--- src/rtl/booth_radix4_mac_if.sv ---
// Operand/result bundle for booth_radix4_mac. The master drives the operands and
// the slave (the MAC) returns ready, the result pulse and the accumulator.
interface booth_radix4_mac_if #(
  parameter int WIDTH     = 8,
  parameter int ACC_WIDTH = 32
);
  logic                        in_valid;
  logic                        in_ready;
  logic signed [WIDTH-1:0]     a;
  logic signed [WIDTH-1:0]     b;
  logic                        acc_clear;
  logic                        out_valid;
  logic signed [ACC_WIDTH-1:0] acc_out;

  modport master (
    output in_valid, a, b, acc_clear,
    input  in_ready, out_valid, acc_out
  );

  modport slave (
    input  in_valid, a, b, acc_clear,
    output in_ready, out_valid, acc_out
  );
endinterface

--- src/rtl/booth_radix4_mac.sv ---
// Sequential radix-4 Booth multiply-accumulate: two multiplier bits per cycle into a
// signed accumulator. Define MAC_SAT_EN to saturate the accumulate add instead of wrapping.
module booth_radix4_mac #(
  parameter int WIDTH     = 8,
  parameter int ACC_WIDTH = 32
) (
  input logic               clk,
  input logic               rst,
  booth_radix4_mac_if.slave bus
);
  localparam int PW    = 2 * WIDTH;
  localparam int STEPS = WIDTH / 2;
  localparam int KW    = $clog2(STEPS);

  typedef enum logic {IDLE, RUN} state_e;

  state_e                      state_q, state_d;
  logic signed [WIDTH-1:0]     a_q, a_d;
  logic signed [WIDTH:0]       w_q, w_d;
  logic signed [PW-1:0]        p_q, p_d;
  logic [KW-1:0]               k_q, k_d;
  logic                        clr_q, clr_d;
  logic signed [ACC_WIDTH-1:0] acc_q, acc_d;
  logic                        out_valid_q, out_valid_d;

  logic                        in_ready;
  logic                        accept;
  logic                        last_step;
  logic                        booth_zero, booth_shift, booth_neg;
  logic signed [PW-1:0]        a_ext, pp_mag, pp, pp_shifted, p_sum;
  logic signed [ACC_WIDTH-1:0] pf_ext, acc_sum;

  // NOTE: sequential state is updated with <= so every register samples pre-edge values.
  always_ff @(posedge clk) begin
    if (rst) state_q <= IDLE;
    else     state_q <= state_d;
  end

  always_comb begin
    // NOTE: assigning a default first keeps every path driven, so no latch is inferred.
    state_d = state_q;
    case (state_q)
      IDLE:    if (accept)    state_d = RUN;
      RUN:     if (last_step) state_d = IDLE;
      default:                state_d = IDLE;
    endcase
  end

  always_comb begin
    in_ready = (state_q == IDLE);
  end

  assign accept    = bus.in_valid && in_ready;
  assign last_step = (state_q == RUN) && (k_q == KW'(STEPS - 1));

  // Booth window decode and partial-product selection for the current digit.
  always_comb begin
    booth_zero  = (w_q[2:0] == 3'b000) || (w_q[2:0] == 3'b111);
    booth_shift = (w_q[2:0] == 3'b011) || (w_q[2:0] == 3'b100);
    booth_neg   = w_q[2] && (w_q[2:0] != 3'b111);
    a_ext       = PW'(a_q);
    pp_mag      = booth_zero ? '0 : (booth_shift ? (a_ext <<< 1) : a_ext);
    pp          = booth_neg ? -pp_mag : pp_mag;
    pp_shifted  = pp <<< {k_q, 1'b0};
    p_sum       = p_q + pp_shifted;
    pf_ext      = ACC_WIDTH'(p_sum);
  end

`ifdef MAC_SAT_EN
  logic signed [ACC_WIDTH:0] sum_wide;
  logic                      overflow;

  // Same-sign operands whose wide sum leaves the ACC_WIDTH range clamp to the nearest limit.
  always_comb begin
    sum_wide = {acc_q[ACC_WIDTH-1], acc_q} + {pf_ext[ACC_WIDTH-1], pf_ext};
    overflow = (acc_q[ACC_WIDTH-1] == pf_ext[ACC_WIDTH-1]) &&
               (sum_wide[ACC_WIDTH] != sum_wide[ACC_WIDTH-1]);
    if (!overflow)              acc_sum = sum_wide[ACC_WIDTH-1:0];
    else if (sum_wide[ACC_WIDTH]) acc_sum = {1'b1, {(ACC_WIDTH-1){1'b0}}};
    else                        acc_sum = {1'b0, {(ACC_WIDTH-1){1'b1}}};
  end
`else
  always_comb begin
    acc_sum = acc_q + pf_ext;
  end
`endif

  always_comb begin
    a_d         = a_q;
    w_d         = w_q;
    p_d         = p_q;
    k_d         = k_q;
    clr_d       = clr_q;
    acc_d       = acc_q;
    out_valid_d = 1'b0;
    if (accept) begin
      a_d   = bus.a;
      w_d   = {bus.b, 1'b0};
      p_d   = '0;
      k_d   = '0;
      clr_d = bus.acc_clear;
    end else if (state_q == RUN) begin
      p_d = p_sum;
      w_d = w_q >>> 2;
      k_d = k_q + KW'(1);
      if (last_step) begin
        acc_d       = clr_q ? pf_ext : acc_sum;
        out_valid_d = 1'b1;
      end
    end
  end

  // Only the architecturally visible result state is reset.
  always_ff @(posedge clk) begin
    if (rst) begin
      acc_q       <= '0;
      out_valid_q <= 1'b0;
    end else begin
      acc_q       <= acc_d;
      out_valid_q <= out_valid_d;
    end
  end

  // NOTE: operand, window, product and step registers are rewritten on every acceptance
  // before use, so they carry no reset.
  always_ff @(posedge clk) begin
    a_q   <= a_d;
    w_q   <= w_d;
    p_q   <= p_d;
    k_q   <= k_d;
    clr_q <= clr_d;
  end

  assign bus.in_ready  = in_ready;
  assign bus.out_valid = out_valid_q;
  assign bus.acc_out   = acc_q;

endmodule

--- src/flat_wrapper.sv ---
// flat-port wrapper written by rule: the top's interface ports become plain ports
module booth_radix4_mac_flat 
#(
  parameter int WIDTH     = 8,
  parameter int ACC_WIDTH = 32
)
  (clk, rst, bus_in_valid, bus_a, bus_b, bus_acc_clear, bus_in_ready, bus_out_valid, bus_acc_out);
  booth_radix4_mac_if #(.WIDTH(WIDTH), .ACC_WIDTH(ACC_WIDTH)) bus_i ();
  input logic clk;
  input logic rst;
  input wire logic [$bits(bus_i.in_valid)-1:0] bus_in_valid;
  input wire logic [$bits(bus_i.a)-1:0] bus_a;
  input wire logic [$bits(bus_i.b)-1:0] bus_b;
  input wire logic [$bits(bus_i.acc_clear)-1:0] bus_acc_clear;
  output wire logic [$bits(bus_i.in_ready)-1:0] bus_in_ready;
  output wire logic [$bits(bus_i.out_valid)-1:0] bus_out_valid;
  output wire logic [$bits(bus_i.acc_out)-1:0] bus_acc_out;
  assign bus_i.in_valid = bus_in_valid;
  assign bus_i.a = bus_a;
  assign bus_i.b = bus_b;
  assign bus_i.acc_clear = bus_acc_clear;
  assign bus_in_ready = bus_i.in_ready;
  assign bus_out_valid = bus_i.out_valid;
  assign bus_acc_out = bus_i.acc_out;
  booth_radix4_mac #(.WIDTH(WIDTH), .ACC_WIDTH(ACC_WIDTH)) u_core (.clk(clk), .rst(rst), .bus(bus_i));
endmodule
--- config.mk ---
export PLATFORM = asap7
export DESIGN_NAME = booth_radix4_mac_flat
export DESIGN_NICKNAME = d
export VERILOG_FILES = /design/src/rtl/booth_radix4_mac_if.sv /design/src/rtl/booth_radix4_mac.sv /design/src/flat_wrapper.sv
export SDC_FILE = /design/constraint.sdc
export NUM_CORES = 1
export LEC_CHECK = 0
export ABC_AREA = 1
export BUFFER_PORTS_ARGS = -buffer_cell BUFx2_ASAP7_75t_R
export CORE_ASPECT_RATIO = 0.9
export CORE_UTILIZATION = 43
export CORNER = TC
export DETAILED_ROUTE_END_ITERATION = 8
export PLACE_DENSITY_LB_ADDON = 0.15
export SYNTH_ARGS = -nofsm -noshare
export SYNTH_HDL_FRONTEND = slang
export SYNTH_SLANG_ARGS = --single-unit
export TNS_END_PERCENT = 10
--- constraint.sdc ---
# times in ps, capacitances in fF
create_clock -name clk -period 1050 [get_ports clk]
set_clock_uncertainty 15 [all_clocks]
set_input_delay 157.5 -clock clk [delete_from_list [all_inputs] [get_ports clk]]
set_output_delay 157.5 -clock clk [all_outputs]
set_load 0.5 [all_outputs]
--- asap7_excerpts/config.mk ---
# From asap7/config.mk (excerpt)
# The design's config.mk overrides what is set with ?=.
export DONT_USE_CELLS          = *x1p*_ASAP7* *xp*_ASAP7*
export DONT_USE_CELLS          += SDF* ICG*
export PLACE_DENSITY ?= 0.60
export MIN_ROUTING_LAYER       ?= M2
export MIN_CLK_ROUTING_LAYER   ?= M4
export MAX_ROUTING_LAYER       ?= M7
--- asap7_excerpts/tech.lef ---
# From asap7/lef/asap7_tech_1x_201209.lef (excerpt)
LAYER M1
  TYPE ROUTING ;
  DIRECTION VERTICAL ;
  PITCH 0.036 ;
  WIDTH 0.018 ;
END M1
LAYER M2
  TYPE ROUTING ;
  DIRECTION HORIZONTAL ;
  WIDTH 0.018 ;
  PITCH 0.045 0.036 ;
END M2
LAYER M3
  TYPE ROUTING ;
  DIRECTION VERTICAL ;
  PITCH 0.036 ;
  WIDTH 0.018 ;
END M3
LAYER M4
  TYPE ROUTING ;
  DIRECTION HORIZONTAL ;
  PITCH 0.048 ;
  WIDTH 0.024 ;
END M4
LAYER M5
  TYPE ROUTING ;
  DIRECTION VERTICAL ;
  PITCH 0.048 ;
  WIDTH 0.024 ;
END M5
LAYER M6
  TYPE ROUTING ;
  DIRECTION HORIZONTAL ;
  PITCH 0.064 ;
  WIDTH 0.032 ;
END M6
LAYER M7
  TYPE ROUTING ;
  DIRECTION VERTICAL ;
  PITCH 0.064 ;
  WIDTH 0.032 ;
  TYPE ROUTING ;
  DIRECTION VERTICAL ;
END M7
# From asap7/lef/asap7sc7p5t_28_R_1x_220121a.lef (excerpt)
SITE asap7sc7p5t
  CLASS CORE ;
  SIZE 0.054 BY 0.270 ;
END asap7sc7p5t
--- asap7_excerpts/setRC.tcl ---
# From asap7/setRC.tcl (excerpt)
# kohm/um and fF/um, for estimates until the routed wires are extracted.
set_layer_rc -layer M2 -resistance 4.62311E-02 -capacitance 1.84542E-01
set_layer_rc -layer M3 -resistance 3.63251E-02 -capacitance 1.53955E-01
set_layer_rc -layer M4 -resistance 2.03083E-02 -capacitance 1.89434E-01
set_layer_rc -layer M5 -resistance 1.93005E-02 -capacitance 1.71593E-01
set_layer_rc -layer M6 -resistance 1.18619E-02 -capacitance 1.76146E-01
set_layer_rc -layer M7 -resistance 1.25311E-02 -capacitance 1.47030E-01
set_wire_rc -signal -resistance 3.23151E-02 -capacitance 1.73323E-01
set_wire_rc -clock -resistance 5.13971E-02 -capacitance 1.44549E-01
--- asap7_excerpts/cells.lib ---
/* An excerpt, not the whole library; the values are those that the flow read. It holds, for a
   selection of cell families, the type with the most total area after synthesis of the first run.
   It also covers part of the worst setup path after synthesis of the first run. Delay tables are
   given for some arcs of that path. All files have the units and conditions of the first. Other
   cells, attributes and tables are omitted. */
/* asap7/lib/NLDM/asap7sc7p5t_AO_RVT_TT_nldm_211120.lib.gz */
library (asap7sc7p5t_AO_RVT_TT_nldm_211120) {
  delay_model : table_lookup;
  capacitive_load_unit (1,ff);
  leakage_power_unit : "1pW";
  time_unit : "1ps";
  voltage_unit : "1V";
  nom_temperature : 25;
  nom_voltage : 0.7;
  operating_conditions (PVT_0P7V_25C) {
    process : 1;
    temperature : 25;
    voltage : 0.7;
  }
  lu_table_template (delay_template_7x7_x1) {
    variable_1 : input_net_transition;
    variable_2 : total_output_net_capacitance;
  }
  cell (AOI21x1_ASAP7_75t_R) {
    area : 0.11664;
    leakage_power () {
      value : 126.959;
    }
    pin (Y) {
      direction : output;
      function : "(!A1 * !B) + (!A2 * !B)";
      timing () {
        related_pin : "A1";
        timing_sense : negative_unate;
        timing_type : combinational;
        cell_fall (delay_template_7x7_x1) {
          index_1 ("5, 10, 20, 40, 80, 160, 320");
          index_2 ("0.36, 0.72, 1.44, 2.88, 5.76, 11.52, 23.04");
          values ( \
            "6.9247, 8.00895, 10.1289, 14.2799, 22.5099, 38.838, 71.5147", \
            "8.50124, 9.59464, 11.6793, 15.8575, 24.0835, 40.409, 73.1227", \
            "10.8871, 12.3065, 14.8763, 19.2206, 27.3657, 43.7184, 76.4218", \
            "13.9507, 15.9235, 19.3821, 25.0564, 34.2292, 50.5157, 82.9706", \
            "17.9599, 20.5863, 25.2465, 32.6864, 45.0458, 64.0724, 96.4819", \
            "23.1879, 26.6457, 32.806, 42.8356, 59.5936, 84.6131, 123.871", \
            "29.6373, 34.2868, 42.3219, 55.9951, 78.002, 112.476, 164.129" \
          );
        }
      }
    }
    pin (A1) {
      direction : input;
      capacitance : 1.11252;
      rise_capacitance : 1.09883;
      fall_capacitance : 1.11252;
    }
    pin (A2) {
      direction : input;
      capacitance : 0.963289;
      rise_capacitance : 0.963289;
      fall_capacitance : 0.962465;
    }
    pin (B) {
      direction : input;
      capacitance : 1.13437;
      rise_capacitance : 1.13437;
      fall_capacitance : 1.1324;
    }
  }
}
/* asap7/lib/NLDM/asap7sc7p5t_OA_RVT_TT_nldm_211120.lib.gz */
library (asap7sc7p5t_OA_RVT_TT_nldm_211120) {
  cell (OAI21x1_ASAP7_75t_R) {
    area : 0.11664;
    leakage_power () {
      value : 140.085;
    }
    pin (Y) {
      direction : output;
      function : "(!A1 * !A2) + (!B)";
    }
    pin (A1) {
      direction : input;
      capacitance : 1.1124;
      rise_capacitance : 1.1124;
      fall_capacitance : 1.09705;
    }
    pin (A2) {
      direction : input;
      capacitance : 0.952497;
      rise_capacitance : 0.952497;
      fall_capacitance : 0.952422;
    }
    pin (B) {
      direction : input;
      capacitance : 1.25069;
      rise_capacitance : 1.24855;
      fall_capacitance : 1.25069;
    }
  }
}
/* asap7/lib/NLDM/asap7sc7p5t_SEQ_RVT_TT_nldm_220123.lib */
library (asap7sc7p5t_SEQ_RVT_TT_nldm_220123) {
  cell (DFFHQNx1_ASAP7_75t_R) {
    area : 0.2916;
    leakage_power () {
      value : 229.737;
    }
    pin (QN) {
      direction : output;
      function : "IQN";
    }
    pin (CLK) {
      direction : input;
      capacitance : 0.474736;
      rise_capacitance : 0.474467;
      fall_capacitance : 0.474736;
    }
    pin (D) {
      direction : input;
      capacitance : 0.558822;
      rise_capacitance : 0.558822;
      fall_capacitance : 0.555706;
    }
    ff (IQN,IQNN) {
      clocked_on : "CLK";
      next_state : "!D";
    }
  }
}
/* asap7/lib/NLDM/asap7sc7p5t_SIMPLE_RVT_TT_nldm_211120.lib.gz */
library (asap7sc7p5t_SIMPLE_RVT_TT_nldm_211120) {
  lu_table_template (delay_template_7x7_x1) {
    variable_1 : input_net_transition;
    variable_2 : total_output_net_capacitance;
  }
  cell (AND2x2_ASAP7_75t_R) {
    area : 0.08748;
    pin (Y) {
      direction : output;
      function : "(A * B)";
      timing () {
        related_pin : "B";
        timing_sense : positive_unate;
        timing_type : combinational;
        cell_rise (delay_template_7x7_x1) {
          index_1 ("5, 10, 20, 40, 80, 160, 320");
          index_2 ("1.44, 2.88, 5.76, 11.52, 23.04, 46.08, 92.16");
          values ( \
            "19.3874, 22.9997, 29.2926, 41.028, 63.9819, 109.645, 200.823", \
            "21.042, 24.6474, 30.9179, 42.684, 65.5665, 111.298, 202.421", \
            "24.0901, 27.6689, 33.958, 45.7099, 68.6626, 114.338, 205.529", \
            "29.1856, 32.8519, 39.2134, 50.9233, 73.883, 119.549, 210.757", \
            "35.9253, 39.6315, 46.0417, 57.8838, 80.9535, 126.654, 217.862", \
            "44.7857, 48.6958, 55.1477, 66.9493, 90.0904, 136.087, 227.247", \
            "55.5272, 59.9823, 66.7524, 78.5316, 101.355, 147.208, 238.648" \
          );
        }
      }
    }
    pin (A) {
      direction : input;
      capacitance : 0.483326;
      rise_capacitance : 0.483326;
      fall_capacitance : 0.470103;
    }
    pin (B) {
      direction : input;
      capacitance : 0.526322;
      rise_capacitance : 0.526025;
      fall_capacitance : 0.526322;
    }
  }
}
The excerpt's cells in the synthesized netlist of the first run
Instances and area: AOI21x1 (count 199, area of all instances 23.211 sq um); DFFHQNx1 (count 70, area of all instances 20.412 sq um); OAI21x1 (count 150, area of all instances 17.496 sq um); AND2x2 (count 25, area of all instances 2.187 sq um); other types (38) (count 750, area of all instances 70.596 sq um); total (count 1194, area of all instances 133.903 sq um).

Worst setup path after synthesis of the first run, arc by arc
OpenSTA, ideal clock, no wires.

Path type: flip-flop to flip-flop. Clock arrival at the launching flip-flop: 0.0 ps.

Arcs: DFFHQNx1 (arc CLK -> QN, edge in and out rise -> fall, input transition 0.0 ps, fanout 1, load capacitance 1.20 fF, arc delay 47.2 ps, arrival at the output 47.2 ps); BUFx6f (arc A -> Y, edge in and out fall -> fall, input transition 22.9 ps, fanout 9, load capacitance 10.41 fF, arc delay 27.4 ps, arrival at the output 74.6 ps); OAI21x1 (arc A1 -> Y, edge in and out fall -> rise, input transition 16.7 ps, fanout 7, load capacitance 7.14 fF, arc delay 39.1 ps, arrival at the output 113.7 ps); OAI21x1 (arc B -> Y, edge in and out rise -> fall, input transition 68.2 ps, fanout 7, load capacitance 8.75 fF, arc delay 51.4 ps, arrival at the output 165.2 ps); OAI21x1 (arc B -> Y, edge in and out fall -> rise, input transition 67.8 ps, fanout 2, load capacitance 1.97 fF, arc delay 22.9 ps, arrival at the output 188.0 ps); NOR2x1 (arc B -> Y, edge in and out rise -> fall, input transition 27.7 ps, fanout 1, load capacitance 0.92 fF, arc delay 14.1 ps, arrival at the output 202.1 ps); XOR2x2 (arc A -> Y, edge in and out fall -> rise, input transition 17.5 ps, fanout 3, load capacitance 2.13 fF, arc delay 38.1 ps, arrival at the output 240.2 ps); AND2x2 (arc B -> Y, edge in and out rise -> rise, input transition 15.6 ps, fanout 2, load capacitance 2.01 fF, arc delay 24.2 ps, arrival at the output 264.3 ps); NAND2x1 (arc B -> Y, edge in and out rise -> fall, input transition 14.6 ps, fanout 1, load capacitance 2.00 fF, arc delay 13.3 ps, arrival at the output 277.6 ps); FAx1 (arc B -> CON, edge in and out fall -> rise, input transition 17.7 ps, fanout 3, load capacitance 2.94 fF, arc delay 42.2 ps, arrival at the output 319.8 ps); FAx1 (arc CI -> CON, edge in and out rise -> fall, input transition 71.0 ps, fanout 2, load capacitance 2.06 fF, arc delay 41.3 ps, arrival at the output 361.1 ps); FAx1 (arc CON -> SN, edge in and out fall -> rise, input transition 50.5 ps, fanout 2, load capacitance 1.61 fF, arc delay 30.9 ps, arrival at the output 392.0 ps); [... 8 more ...]; AOI21x1 (arc A1 -> Y, edge in and out rise -> fall, input transition 23.9 ps, fanout 2, load capacitance 2.01 fF, arc delay 17.6 ps, arrival at the output 592.3 ps); NAND2x1 (arc B -> Y, edge in and out fall -> rise, input transition 21.0 ps, fanout 2, load capacitance 1.58 fF, arc delay 17.6 ps, arrival at the output 610.0 ps); AOI21x1 (arc A2 -> Y, edge in and out rise -> fall, input transition 22.0 ps, fanout 4, load capacitance 3.27 fF, arc delay 19.2 ps, arrival at the output 629.2 ps); NAND2x1 (arc B -> Y, edge in and out fall -> rise, input transition 26.7 ps, fanout 2, load capacitance 2.09 fF, arc delay 21.6 ps, arrival at the output 650.8 ps); NAND2x1 (arc B -> Y, edge in and out rise -> fall, input transition 27.6 ps, fanout 3, load capacitance 2.53 fF, arc delay 18.5 ps, arrival at the output 669.3 ps); NAND2x1 (arc B -> Y, edge in and out fall -> rise, input transition 22.9 ps, fanout 1, load capacitance 0.99 fF, arc delay 15.3 ps, arrival at the output 684.6 ps); NAND2x1 (arc B -> Y, edge in and out rise -> fall, input transition 18.7 ps, fanout 4, load capacitance 3.08 fF, arc delay 17.9 ps, arrival at the output 702.5 ps); INVx1 (arc A -> Y, edge in and out fall -> rise, input transition 23.8 ps, fanout 1, load capacitance 0.96 fF, arc delay 13.7 ps, arrival at the output 716.2 ps); NOR2x1 (arc A -> Y, edge in and out rise -> fall, input transition 15.3 ps, fanout 2, load capacitance 1.90 fF, arc delay 16.3 ps, arrival at the output 732.5 ps); NOR3x1 (arc B -> Y, edge in and out fall -> rise, input transition 19.3 ps, fanout 1, load capacitance 1.11 fF, arc delay 16.7 ps, arrival at the output 749.3 ps); OAI21x1 (arc A1 -> Y, edge in and out rise -> fall, input transition 19.8 ps, fanout 1, load capacitance 0.96 fF, arc delay 11.3 ps, arrival at the output 760.5 ps); AOI21x1 (arc A2 -> Y, edge in and out fall -> rise, input transition 16.1 ps, fanout 1, load capacitance 0.56 fF, arc delay 12.4 ps, arrival at the output 773.0 ps).

Arrival time: 773.0 ps. Required time: 1014.2 ps. Slack: 241.2 ps.

==> impl_metrics.env, run 1 <==
export IMPL_clock_power_share=0.063
export IMPL_maxCapViolations=0
export IMPL_global_route_usage_total=0.0988
export IMPL_placementRows=61
export IMPL_cp_slowest_stage_delay_ps=101
export IMPL_die_width_um=20.6
export IMPL_place_gp_congestion=0.587
export IMPL_worst_path_most_repeated_cell="AOI21x1"
export IMPL_post_synth_xor_area_fraction=0.0431
export IMPL_detail_route_vias_per_cell=7.57
export IMPL_initial_core_utilization=0.439
export IMPL_leakagePower_uw=0.113
export IMPL_max_freq_ghz=1.04
export IMPL_post_cts_setup_buffers=0
export IMPL_first_global_vias=9202
export IMPL_timing_setup_tns_ps=0
export IMPL_setup_worst_path_end_class="flop"
export IMPL_synth_area_per_cell_um2=0.112
export IMPL_io_buffer_count=53
export IMPL_yosysMostFrequentCell="AOI21x1"
export IMPL_post_synth_instance_area_um2=134
export IMPL_finish_utilization=0.459
export IMPL_num_nets_final=1253
export IMPL_multi_input_area_um2=102
export IMPL_detail_route_wirelength_m2_um=1490
export IMPL_cp_buffers_inverters=3
export IMPL_clockBufferDepth=2
export IMPL_synth_area_leader_cell="AOI21x1"
export IMPL_area_sequential_um2=20.4
export IMPL_maxSlewViolCount=0
export IMPL_rrSetupSlack_ps=84
export IMPL_synth_main_ff_cell="DFFHQNx1"
export IMPL_grt_max_degree=32
export IMPL_power_internal_uw=363
export IMPL_synth_compound_gate_area_share=0.404
export IMPL_synthDominantCellAreaShare=0.173
export IMPL_final_min_period_over_clock_period=0.920
export IMPL_synth_simple_gate_area_share=0.302
export IMPL_crit_required_ps=1088
export IMPL_cts_inserted_buffers=9
export IMPL_vias=10300
export IMPL_run_status="finished clean"
export IMPL_route_m4_wl_um=238
export IMPL_cp_top_family="compound AO/OA/AOI/OAI gates"
export IMPL_cts_repair_resized=0
export IMPL_antenna_cells=0
export IMPL_routed_wl_m3_um=1310
export IMPL_syn_num_nets=1220
export IMPL_synth_area_top_cells="AOI21x1, DFFHQNx1, OAI21x1"
export IMPL_synthArstFlopShare=0
export IMPL_drt_first_iter_violations=133
export IMPL_drive_gt1_frac=0.167
export IMPL_max_slew_worst_pin_slew_ps=233
export IMPL_synth_yosys_seq_area_share=0.152
export IMPL_cellPowerDensity_nw_per_um2=6420
export IMPL_cp_max_fo=15
export IMPL_yosys_cell_types_count=42
export IMPL_worst_endpoint_arrival_ps=1004
export IMPL_first_pass_grt_wire_length_um=4850
export IMPL_ys_seq_elements=70
export IMPL_route_detailed_wl_per_inst_um=2.28
export IMPL_rsz0062_at_grt="false"
export IMPL_setup_worst_path_class="reg2reg"
export IMPL_synth_cells_most_frequent="AOI21x1, INVx1, OAI21x1"
export IMPL_headroom_to_the_max_slew_limit=0.273
export IMPL_detail_route_drc_violations=0
export IMPL_setup_viol_count_final=0
export IMPL_grt_remaining_overflow=0
export IMPL_route_final_wire_length_um=3080
export IMPL_critical_path_slowest_cell="DFFHQNx1"
export IMPL_cts_root_buf="BUFx4"
export IMPL_core_area_um2=305
export IMPL_setup_worst_path_start_class="flop"
export IMPL_timing_hold_worst_path_depth=2
export IMPL_yosys_area_share_adder=0.0111
export IMPL_critical_path_startpoint="u_core.w_q[1]$_DFFE_PP_"
export IMPL_final_hold_violation_count=0
export IMPL_worstHoldPathType="reg2reg"
export IMPL_fp_dieH_um=18.7
export IMPL_ys_warnings_count=1
export IMPL_finalWorstPathRequiredPeriod_ps=966
export IMPL_n_fill_cell=1673
export IMPL_power_frac_seq=0.127
export IMPL_cts_tree="built"
export IMPL_htree_levels=3
export IMPL_dp_hpwl_um=2520
export IMPL_clkLatencyLatePin_ps=68
export IMPL_irDropWorstVdd_uv=1960
export IMPL_ioPinCount=54
export IMPL_drt_pass1_iter_count=5
export IMPL_clock_edge_transition_at_the_registers_on_the_reported_setup_and_hold_paths_ps=29
export IMPL_postCtsHoldBufs=0
export IMPL_synthToLayoutAreaGrowth_pct=4.59
export IMPL_holdPathEnd="u_core.w_q[3]$_DFFE_PP_"
export IMPL_final_antenna_net_count=0
export IMPL_holdCritStartpoint="u_core.w_q[3]$_DFFE_PP_"
export IMPL_swShare=0.596
export IMPL_clkSinkCount=70
export IMPL_power_share_combinational=0.811
export IMPL_p_switching_uw=536
export IMPL_die_area_um2=386
export IMPL_synth_comb_area_leader="compound AO/OA/AOI/OAI gates"
export IMPL_r2r_end="u_core.bus.acc_out[30]$_SDFFE_PP0P_"
export IMPL_rr_worst_depth=27
export IMPL_worst_r2r_startpoint="u_core.w_q[1]$_DFFE_PP_"
export IMPL_netlist_instances=1194
-- cells in the final DEF, fill, tap and decap left out, types with 16 or more instances in the layout --
cell        n
NAND2x2    18
BUFx2      53
XOR2x2     35
AND2x2     25
OAI21x1   150
NOR2x1    132
NAND2x1   106
NOR2x2     21
NAND3x1    34
INVx1     167
DFFHQNx1   70
AND3x1     18
AO22x1     17
AOI21x1   199
AO21x1     81
NOR3x1     16
-- flip-flops by register name, summed over array words and instances (netlist names) --
signal	cells
u_core.a_q	8
u_core.k_q	2
u_core.bus.acc_out	32
u_core.w_q	9
u_core.bus.out_valid	1
u_core.p_q	16
u_core.clr_q	1
u_core.state_q	1
-- cell families after synthesis --
family	after synthesis
adders and majority gates	8
xor gates and xnor gates	36
DFF	70
AOI/OAI and AO/OA	479
buffers and inverters	213
and+or+nand+nor	388
-- per-stage QoR --
step | setup slack, ps | total power (uW) | hold WS, ps | cell area [um^2] | instances
2_1_floorplan | 241 | 789 | 48.4 | 134 | 1194
3_3_place_gp | 103 | 844 | 50.1 | 138 | 1338
3_5_place_dp | 95.9 | 845 | 49.7 | 138 | 1338
4_1_cts | 91.5 | 901 | 49.9 | 140 | 1354
5_1_grt | 47.4 | 940 | 52.1 | 140 | 1354
6_report | 84.4 | 900 | 49.9 | 140 | 1354
-- power by group through the flow --
stage / registers, uW / logic, uW / clock network, uW
final: 114 / 729 / 56.4
after global routing: 115 / 764 / 60.2
after CTS: 114 / 730 / 57.9
after detailed placement: 117 / 728 / 0
after global placement: 117 / 727 / 0
after floorplan: 114 / 675 / 0
-- per-layer routing --
layer / vias up / GRT usage / share of wire
M2: 5712 / 0.272 / 0.48
M1: 4038 / - / -
M5: 0 / 0.0129 / 0.012
M7: - / 0 / 0
M6: 0 / 0 / 0
M4: 38 / 0.0240 / 0.077
M3: 464 / 0.172 / 0.43
-- how the worst max path moves through the flow --
stage / endpoint / slack (ps) / cells after the start
after CTS: u_core.bus.acc_out[31]$_SDFFE_PP0P_ / 92 / 28
after floorplan: u_core.bus.acc_out[31]$_SDFFE_PP0P_ / 241 / 30
after global routing: u_core.bus.acc_out[30]$_SDFFE_PP0P_ / 47 / 27
final: u_core.bus.acc_out[30]$_SDFFE_PP0P_ / 84 / 27
after global placement: u_core.bus.acc_out[22]$_SDFFE_PP0P_ / 103 / 26
after detailed placement: u_core.bus.acc_out[31]$_SDFFE_PP0P_ / 96 / 28
-- cell type report --
cell class / instances / share of cell area
Clock buffer: 9 / 0.00656
Clock inverter: 7 / 0.00645
Inverter: 173 / 0.0556
Multi-Input combinational cell: 911 / 0.727
Sequential cell: 70 / 0.146
Tap cell: 122 / 0.0254
Timing Repair Buffer: 62 / 0.0332
-- worst register-to-register path: stages (launching register included) --
cell,delay (ps)
DFFHQNx1,101
NOR2x2,37
NOR2x2,41
NOR2x2,44
AOI21x1,48
NOR2x2,22
AOI21x1,80
OAI21x1,45
AOI21x1,27
OAI21x1,24
AOI21x1,28
NOR2x1,31
NAND2x2,30
NOR2x1,29
NAND3x2,33
INVx3,14
OAI21x1,39
BUFx3,48
AOI21x1,29
NOR2x1,31
NAND2x1,25
NOR2x1,27
AOI21x1,26
INVx1,23
OAI21x1,13
AOI21x1,15
OAI21x1,12
AOI21x1,15
No activity file was read; power rests on OpenSTA's default activity.
==> run 2, diff against run 1 <==
--- a/config.mk
+++ b/config.mk
@@ -5,7 +5,6 @@
 export SDC_FILE = /design/constraint.sdc
 export NUM_CORES = 1
 export LEC_CHECK = 0
-export ABC_AREA = 1
 export BUFFER_PORTS_ARGS = -buffer_cell BUFx2_ASAP7_75t_R
 export CORE_ASPECT_RATIO = 0.9
 export CORE_UTILIZATION = 43
==> run 2 against run 1 <==
  * Sequential share of layout area up 1.9 points
  * Area after synthesis fell by 11%
  * Worst setup slack better by 5.8 ps
  * Global-route usage shrank 0.65 points
  * Sequential power is 6% higher
  * Die area is 9.5% lower
  * Critical path depth down 5
  * Maximum frequency is 0.60% higher
  * Via count decreased by 6.9%
==> impl_metrics.env, run 2 <==
export IMPL_rr_worst_depth=22
export IMPL_synthArstFlopShare=0
export IMPL_setup_worst_path_end_class="flop"
export IMPL_cp_buffers_inverters=3
export IMPL_yosysMostFrequentCell="AO21x1"
export IMPL_cp_top_family="adder cells"
export IMPL_cp_depth=22
export IMPL_crit_required_ps=1092
export IMPL_first_global_vias=8378
export IMPL_largest_register_ffs=32
export IMPL_io_buffer_count=53
export IMPL_route_m4_wl_um=215
export IMPL_layout_commonest_cell="AO21x1"
export IMPL_synth_area_per_cell_um2=0.116
export IMPL_postCtsHoldBufs=0
export IMPL_htree_levels=3
export IMPL_global_route_usage_total=0.0923
export IMPL_yosys_area_share_adder=0.0354
export IMPL_final_antenna_net_count=0
export IMPL_fp_dieH_um=17.8
export IMPL_max_slew_worst_pin_slew_ps=223
export IMPL_synth_main_ff_cell="DFFHQNx1"
export IMPL_maxCapViolations=0
export IMPL_ys_warnings_count=1
export IMPL_placement_setup_worst_slack_ps=85.3
export IMPL_detail_route_vias_per_cell=8.33
export IMPL_clkLatencyLatePin_ps=68
export IMPL_r2r_end="u_core.bus.acc_out[21]$_SDFFE_PP0P_"
export IMPL_drt_first_iter_violations=315
export IMPL_netlist_instances=1030
export IMPL_detail_route_wirelength_m2_um=1230
export IMPL_syn_num_nets=1056
export IMPL_final_hold_violation_count=0
export IMPL_place_gp_congestion=0.568
export IMPL_critical_path_slowest_cell="DFFHQNx1"
export IMPL_first_pass_grt_wire_length_um=4260
export IMPL_total_power_uw=700
export IMPL_n_fill_cell=1512
export IMPL_critical_path_startpoint="u_core.w_q[1]$_DFFE_PP_"
export IMPL_core_area_um2=275
export IMPL_grt_max_degree=55
export IMPL_vias=9543
export IMPL_synth_compound_gate_area_share=0.349
export IMPL_irDropWorstVdd_uv=1900
export IMPL_dp_hpwl_um=1990
export IMPL_detail_route_drc_violations=0
export IMPL_antenna_cells=0
export IMPL_clkSinkCount=70
export IMPL_final_min_period_over_clock_period=0.914
export IMPL_post_synth_instance_area_um2=120
export IMPL_crit_path_cell_chain="XNOR2x1 -> OA22x2 -> OR3x1 -> FAx1 -> FAx1 -> INVx1 -> FAx1 -> INVx1 -> FAx1 -> INVx1 -> FAx1 -> MAJx2 -> MAJx2 -> MAJx2 -> OA222x2 -> OR4x1 -> AO221x1 -> OA211x2 -> NOR2x1 -> AO21x1 -> AO32x1 -> OA21x2"
export IMPL_rrSetupSlack_ps=90
export IMPL_clock_edge_transition_at_the_registers_on_the_reported_setup_and_hold_paths_ps=27
export IMPL_clockBufferDepth=2
export IMPL_worst_r2r_startpoint="u_core.w_q[1]$_DFFE_PP_"
export IMPL_cts_root_buf="BUFx4"
export IMPL_num_nets_final=1050
export IMPL_post_cts_setup_buffers=0
export IMPL_cts_inserted_buffers=9
export IMPL_cts_tree="built"
export IMPL_timing_final_ws_setup_ps=90.2
export IMPL_synth_area_top_cells="DFFHQNx1, AO21x1, OR3x1"
export IMPL_leakagePower_uw=0.113
export IMPL_finish_utilization=0.452
export IMPL_die_width_um=19.6
export IMPL_max_freq_ghz=1.04
export IMPL_cp_max_fo=14
export IMPL_route_detailed_wl_per_inst_um=2.36
export IMPL_grt_remaining_overflow=0
export IMPL_worst_endpoint_arrival_ps=1002
export IMPL_maxSlewViolCount=0
export IMPL_yosys_cell_types_count=49
export IMPL_synth_comb_area_leader="compound AO/OA/AOI/OAI gates"
export IMPL_die_area_um2=349
export IMPL_rsz0062_at_grt="false"
export IMPL_initial_core_utilization=0.436
export IMPL_cellPowerDensity_nw_per_um2=5630
export IMPL_finalWorstPathRequiredPeriod_ps=960
export IMPL_synth_area_leader_cell="DFFHQNx1"
export IMPL_most_common_layout_cells="AO21x1, OR3x1, INVx1"
export IMPL_drive_gt1_frac=0.342
export IMPL_routed_wl_m3_um=1220
export IMPL_worst_path_most_repeated_cell="FAx1"
export IMPL_headroom_to_the_max_slew_limit=0.303
export IMPL_cts_repair_resized=0
export IMPL_cp_slowest_stage_delay_ps=96
export IMPL_setup_viol_count_final=0
export IMPL_ys_seq_elements=70
export IMPL_synthToLayoutAreaGrowth_pct=3.68
export IMPL_finish_cell_count_without_fillers=1145
export IMPL_placedCellCount=1129
export IMPL_drt_pass1_iter_count=6
export IMPL_synth_yosys_seq_area_share=0.170
export IMPL_worstHoldPathType="reg2reg"
export IMPL_synthDominantCellAreaShare=0.170
export IMPL_route_final_wire_length_um=2700
export IMPL_setup_worst_path_start_class="flop"
export IMPL_setup_worst_path_class="reg2reg"
export IMPL_synth_simple_gate_area_share=0.319
export IMPL_placementRows=58
export IMPL_ioPinCount=54
export IMPL_crit_end="u_core.bus.acc_out[21]$_SDFFE_PP0P_"
export IMPL_timing_setup_tns_ps=0
export IMPL_synth_cells_most_frequent="AO21x1, OR3x1, INVx1"
export IMPL_post_synth_xor_area_fraction=0.0445
export IMPL_run_status="finished clean"
-- run 2: stage by stage --
step / hold WS (ps) / cell area, um^2
after detailed placement: 36.6 / 121
after global routing: 35.5 / 124
final: 33.2 / 124
after global placement: 36.7 / 121
after floorplan: 34.6 / 120
after CTS: 33.4 / 124
-- run 2: metal layers --
layer / vias to the layer above / share of wire / GRT usage
M1: 3748 / - / -
M2: 5308 / 0.46 / 0.244
M3: 453 / 0.45 / 0.170
M4: 34 / 0.080 / 0.0216
M5: 0 / 0.011 / 0.0141
M6: 0 / 0 / 0
M7: - / 0 / 0
-- run 2: layout make-up --
class                      instances  area, um^2  area share
clock buffer                      13        2.30      0.0185
clock inverter                     3       0.496     0.00399
inverter                          75        3.30      0.0265
multi-input combinational        806        89.6       0.721
sequential                        70        20.4       0.164
tap                              116        3.38      0.0272
timing repair buffer              62        4.71      0.0379
-- run 2: where the power goes --
part,switching (uW),internal (uW),total (uW)
clock,34.6,46.4,80.9
sequential,20.8,100,121
combinational,284,214,497
-- run 2: cell families after synthesis --
kind of cell | after synthesis
simple gates | 399
fa+ha+maj | 29
compound gates | 345
flops | 70
xor+xnor | 33
buf+inv | 154
-- run 2: worst min path at each step --
stage / depth (start not counted) / slack [ps] / startpoint / endpoint
4_1_cts: 1 / 33 / u_core.w_q[7]$_DFFE_PP_ / u_core.w_q[5]$_DFFE_PP_
6_report: 1 / 33 / u_core.w_q[4]$_DFFE_PP_ / u_core.w_q[2]$_DFFE_PP_
2_1_floorplan: 1 / 35 / u_core.w_q[7]$_DFFE_PP_ / u_core.w_q[5]$_DFFE_PP_
3_3_place_gp: 1 / 37 / u_core.w_q[7]$_DFFE_PP_ / u_core.w_q[5]$_DFFE_PP_
5_1_grt: 1 / 35 / u_core.w_q[5]$_DFFE_PP_ / u_core.w_q[3]$_DFFE_PP_
3_5_place_dp: 1 / 37 / u_core.w_q[7]$_DFFE_PP_ / u_core.w_q[5]$_DFFE_PP_
==> run 3, diff against run 2 <==
==> constraint.sdc (replaced) <==
# times in ps, capacitances in fF
create_clock -name clk -period 830 [get_ports clk]
set_clock_uncertainty 15 [all_clocks]
set_input_delay 124.5 -clock clk [delete_from_list [all_inputs] [get_ports clk]]
set_output_delay 124.5 -clock clk [all_outputs]
set_load 0.5 [all_outputs]
==> run 3 against run 2 <==
  * Global-route usage is 0.080 points lower
  * Clock-buffer cell count is 1 lower
  * Non-clock buffer count is 41 higher
  * Maximum frequency is 17% higher
  * Critical endpoint is now u_core.bus.acc_out[28]$_SDFFE_PP0P_
  * Largest power group unchanged
==> impl_metrics.env, run 3 (synthesis results as in run 2) <==
export IMPL_htree_levels=3
export IMPL_initial_core_utilization=0.436
export IMPL_max_slew_worst_pin_slew_ps=223
export IMPL_multi_input_area_um2=89.7
export IMPL_clock_power_share=0.094
export IMPL_n_fill_cell=1524
export IMPL_timing_final_ws_setup_ps=8.58
export IMPL_io_buffer_count=53
export IMPL_placementRows=58
export IMPL_placement_setup_worst_slack_ps=-0.220
export IMPL_final_hold_violation_count=0
export IMPL_layout_commonest_cell="AO21x1"
export IMPL_most_common_layout_cells="AO21x1, OR3x1, INVx1"
export IMPL_setup_worst_path_end_class="flop"
export IMPL_die_width_um=19.6
export IMPL_ioPinCount=54
export IMPL_power_share_combinational=0.739
export IMPL_total_power_uw=904
export IMPL_cts_inserted_buffers=9
export IMPL_whs_ps=34.1
export IMPL_finish_utilization=0.465
export IMPL_first_global_vias=8329
export IMPL_area_sequential_um2=20.4
export IMPL_cts_root_buf="BUFx4"
export IMPL_place_gp_congestion=0.559
export IMPL_vias=9714
export IMPL_first_pass_grt_wire_length_um=4200
export IMPL_run_status="finished clean"
export IMPL_route_final_wire_length_um=2730
export IMPL_fp_dieH_um=17.8
export IMPL_dp_hpwl_um=2040
export IMPL_drt_first_iter_violations=243
export IMPL_detail_route_wirelength_m2_um=1240
export IMPL_global_route_usage_total=0.0915
export IMPL_setup_worst_path_class="reg2reg"
export IMPL_final_min_period_over_clock_period=0.990
export IMPL_maxSlewViolCount=0
export IMPL_setup_viol_count_final=0
export IMPL_max_freq_ghz=1.22
export IMPL_timing_setup_tns_ps=0
export IMPL_maxCapViolations=0
export IMPL_leakagePower_uw=0.118
export IMPL_grt_remaining_overflow=0
export IMPL_p_switching_uw=438
export IMPL_rrSetupSlack_ps=9
export IMPL_clkLatencyLatePin_ps=67
export IMPL_clkSinkCount=70
export IMPL_rsz0062_at_grt="true"
export IMPL_worst_endpoint_arrival_ps=868
export IMPL_clock_edge_transition_at_the_registers_on_the_reported_setup_and_hold_paths_ps=26
export IMPL_power_internal_uw=466
export IMPL_cellPowerDensity_nw_per_um2=7070
export IMPL_power_frac_seq=0.167
export IMPL_irDropWorstVdd_uv=2810
export IMPL_headroom_to_the_max_slew_limit=0.302
export IMPL_worstHoldPathType="reg2reg"
export IMPL_cp_slowest_stage_delay_ps=65
export IMPL_cp_max_fo=15
export IMPL_num_nets_final=1091
export IMPL_postCtsHoldBufs=0
export IMPL_largest_register_ffs=32
export IMPL_finalWorstPathRequiredPeriod_ps=821
export IMPL_clockBufferDepth=2
export IMPL_grt_max_degree=55
export IMPL_final_antenna_net_count=0
export IMPL_die_area_um2=349
export IMPL_crit_path_cell_chain="BUFx6f -> OR2x2 -> OR3x1 -> AND3x1 -> AND5x2 -> OR5x1 -> OA211x2 -> OA21x2 -> OR3x1 -> OR5x1 -> OA211x2 -> XOR2x2 -> OA211x2 -> OR4x1 -> AOI22x1 -> OA31x2 -> OA31x2 -> OR4x1 -> AND4x1 -> AOI21x1"
export IMPL_detail_route_vias_per_cell=8.19
export IMPL_synthToLayoutAreaGrowth_pct=6.66
export IMPL_routed_wl_m3_um=1230
export IMPL_critical_path_slowest_cell="DFFHQNx1"
export IMPL_swShare=0.484
export IMPL_drt_pass1_iter_count=4
export IMPL_antenna_cells=0
export IMPL_drive_gt1_frac=0.372
export IMPL_worst_path_most_repeated_cell="OA211x2"
export IMPL_route_detailed_wl_per_inst_um=2.30
export IMPL_crit_required_ps=877
export IMPL_cts_tree="built"
export IMPL_setup_worst_path_start_class="flop"
export IMPL_route_m4_wl_um=225
export IMPL_detail_route_drc_violations=0
export IMPL_core_area_um2=275
[run 3: routing by layer]
metal	GRT usage	share of wire	vias up
M1	-	-	3830
M4	0.0253	0.082	33
M3	0.168	0.45	470
M2	0.242	0.45	5381
M7	0	0	-
M6	0	0	0
M5	0.0128	0.011	0
[run 3: timing repair]
action	4_1_cts	5_1_grt
pin swaps	1	3
gates resized for setup	1	5
endpoints found under the setup margin	1	14
setup buffers	2	3
[run 3: final cells by class]
class / instances / share of cell area
Sequential cell: 70 / 0.160
Inverter: 75 / 0.0259
Tap cell: 116 / 0.0265
Timing Repair Buffer: 103 / 0.0677
Multi-Input combinational cell: 806 / 0.702
Clock inverter: 4 / 0.00468
Clock buffer: 12 / 0.0131
[run 3: worst paths after layout]
path                                            startpoint                                  end  cells past startpoint
worst max register to register  u_core.w_q[0]$_SDFFE_PP0P_  u_core.bus.acc_out[28]$_SDFFE_PP0P_                     20
worst max-delay path            u_core.w_q[0]$_SDFFE_PP0P_  u_core.bus.acc_out[28]$_SDFFE_PP0P_                     20
worst min-delay path               u_core.w_q[6]$_DFFE_PP_              u_core.w_q[4]$_DFFE_PP_                      1
worst min register to register     u_core.w_q[6]$_DFFE_PP_              u_core.w_q[4]$_DFFE_PP_                      1
[run 3: worst max-delay path, delay by kind of cell (launching register included)]
family | cells | cell delay [ps]
simple gates | 10 | 372
compound gates | 8 | 283
xor+xnor | 1 | 40
flops | 1 | 65
buf+inv | 1 | 32
[run 3: power by group through the flow]
stage	sequential [uW]	clock, uW	combinational (uW)
final	151	85.2	668
after global routing	152	89.8	696
after CTS	151	86.6	662
after detailed placement	155	0	659
after global placement	155	0	659
after floorplan	144	0	592
[run 3: stage by stage]
stage	std cells	area [um^2]
after floorplan	1030	120
after global placement	1165	125
after detailed placement	1165	125
after CTS	1183	127
after global routing	1186	128
final	1186	128
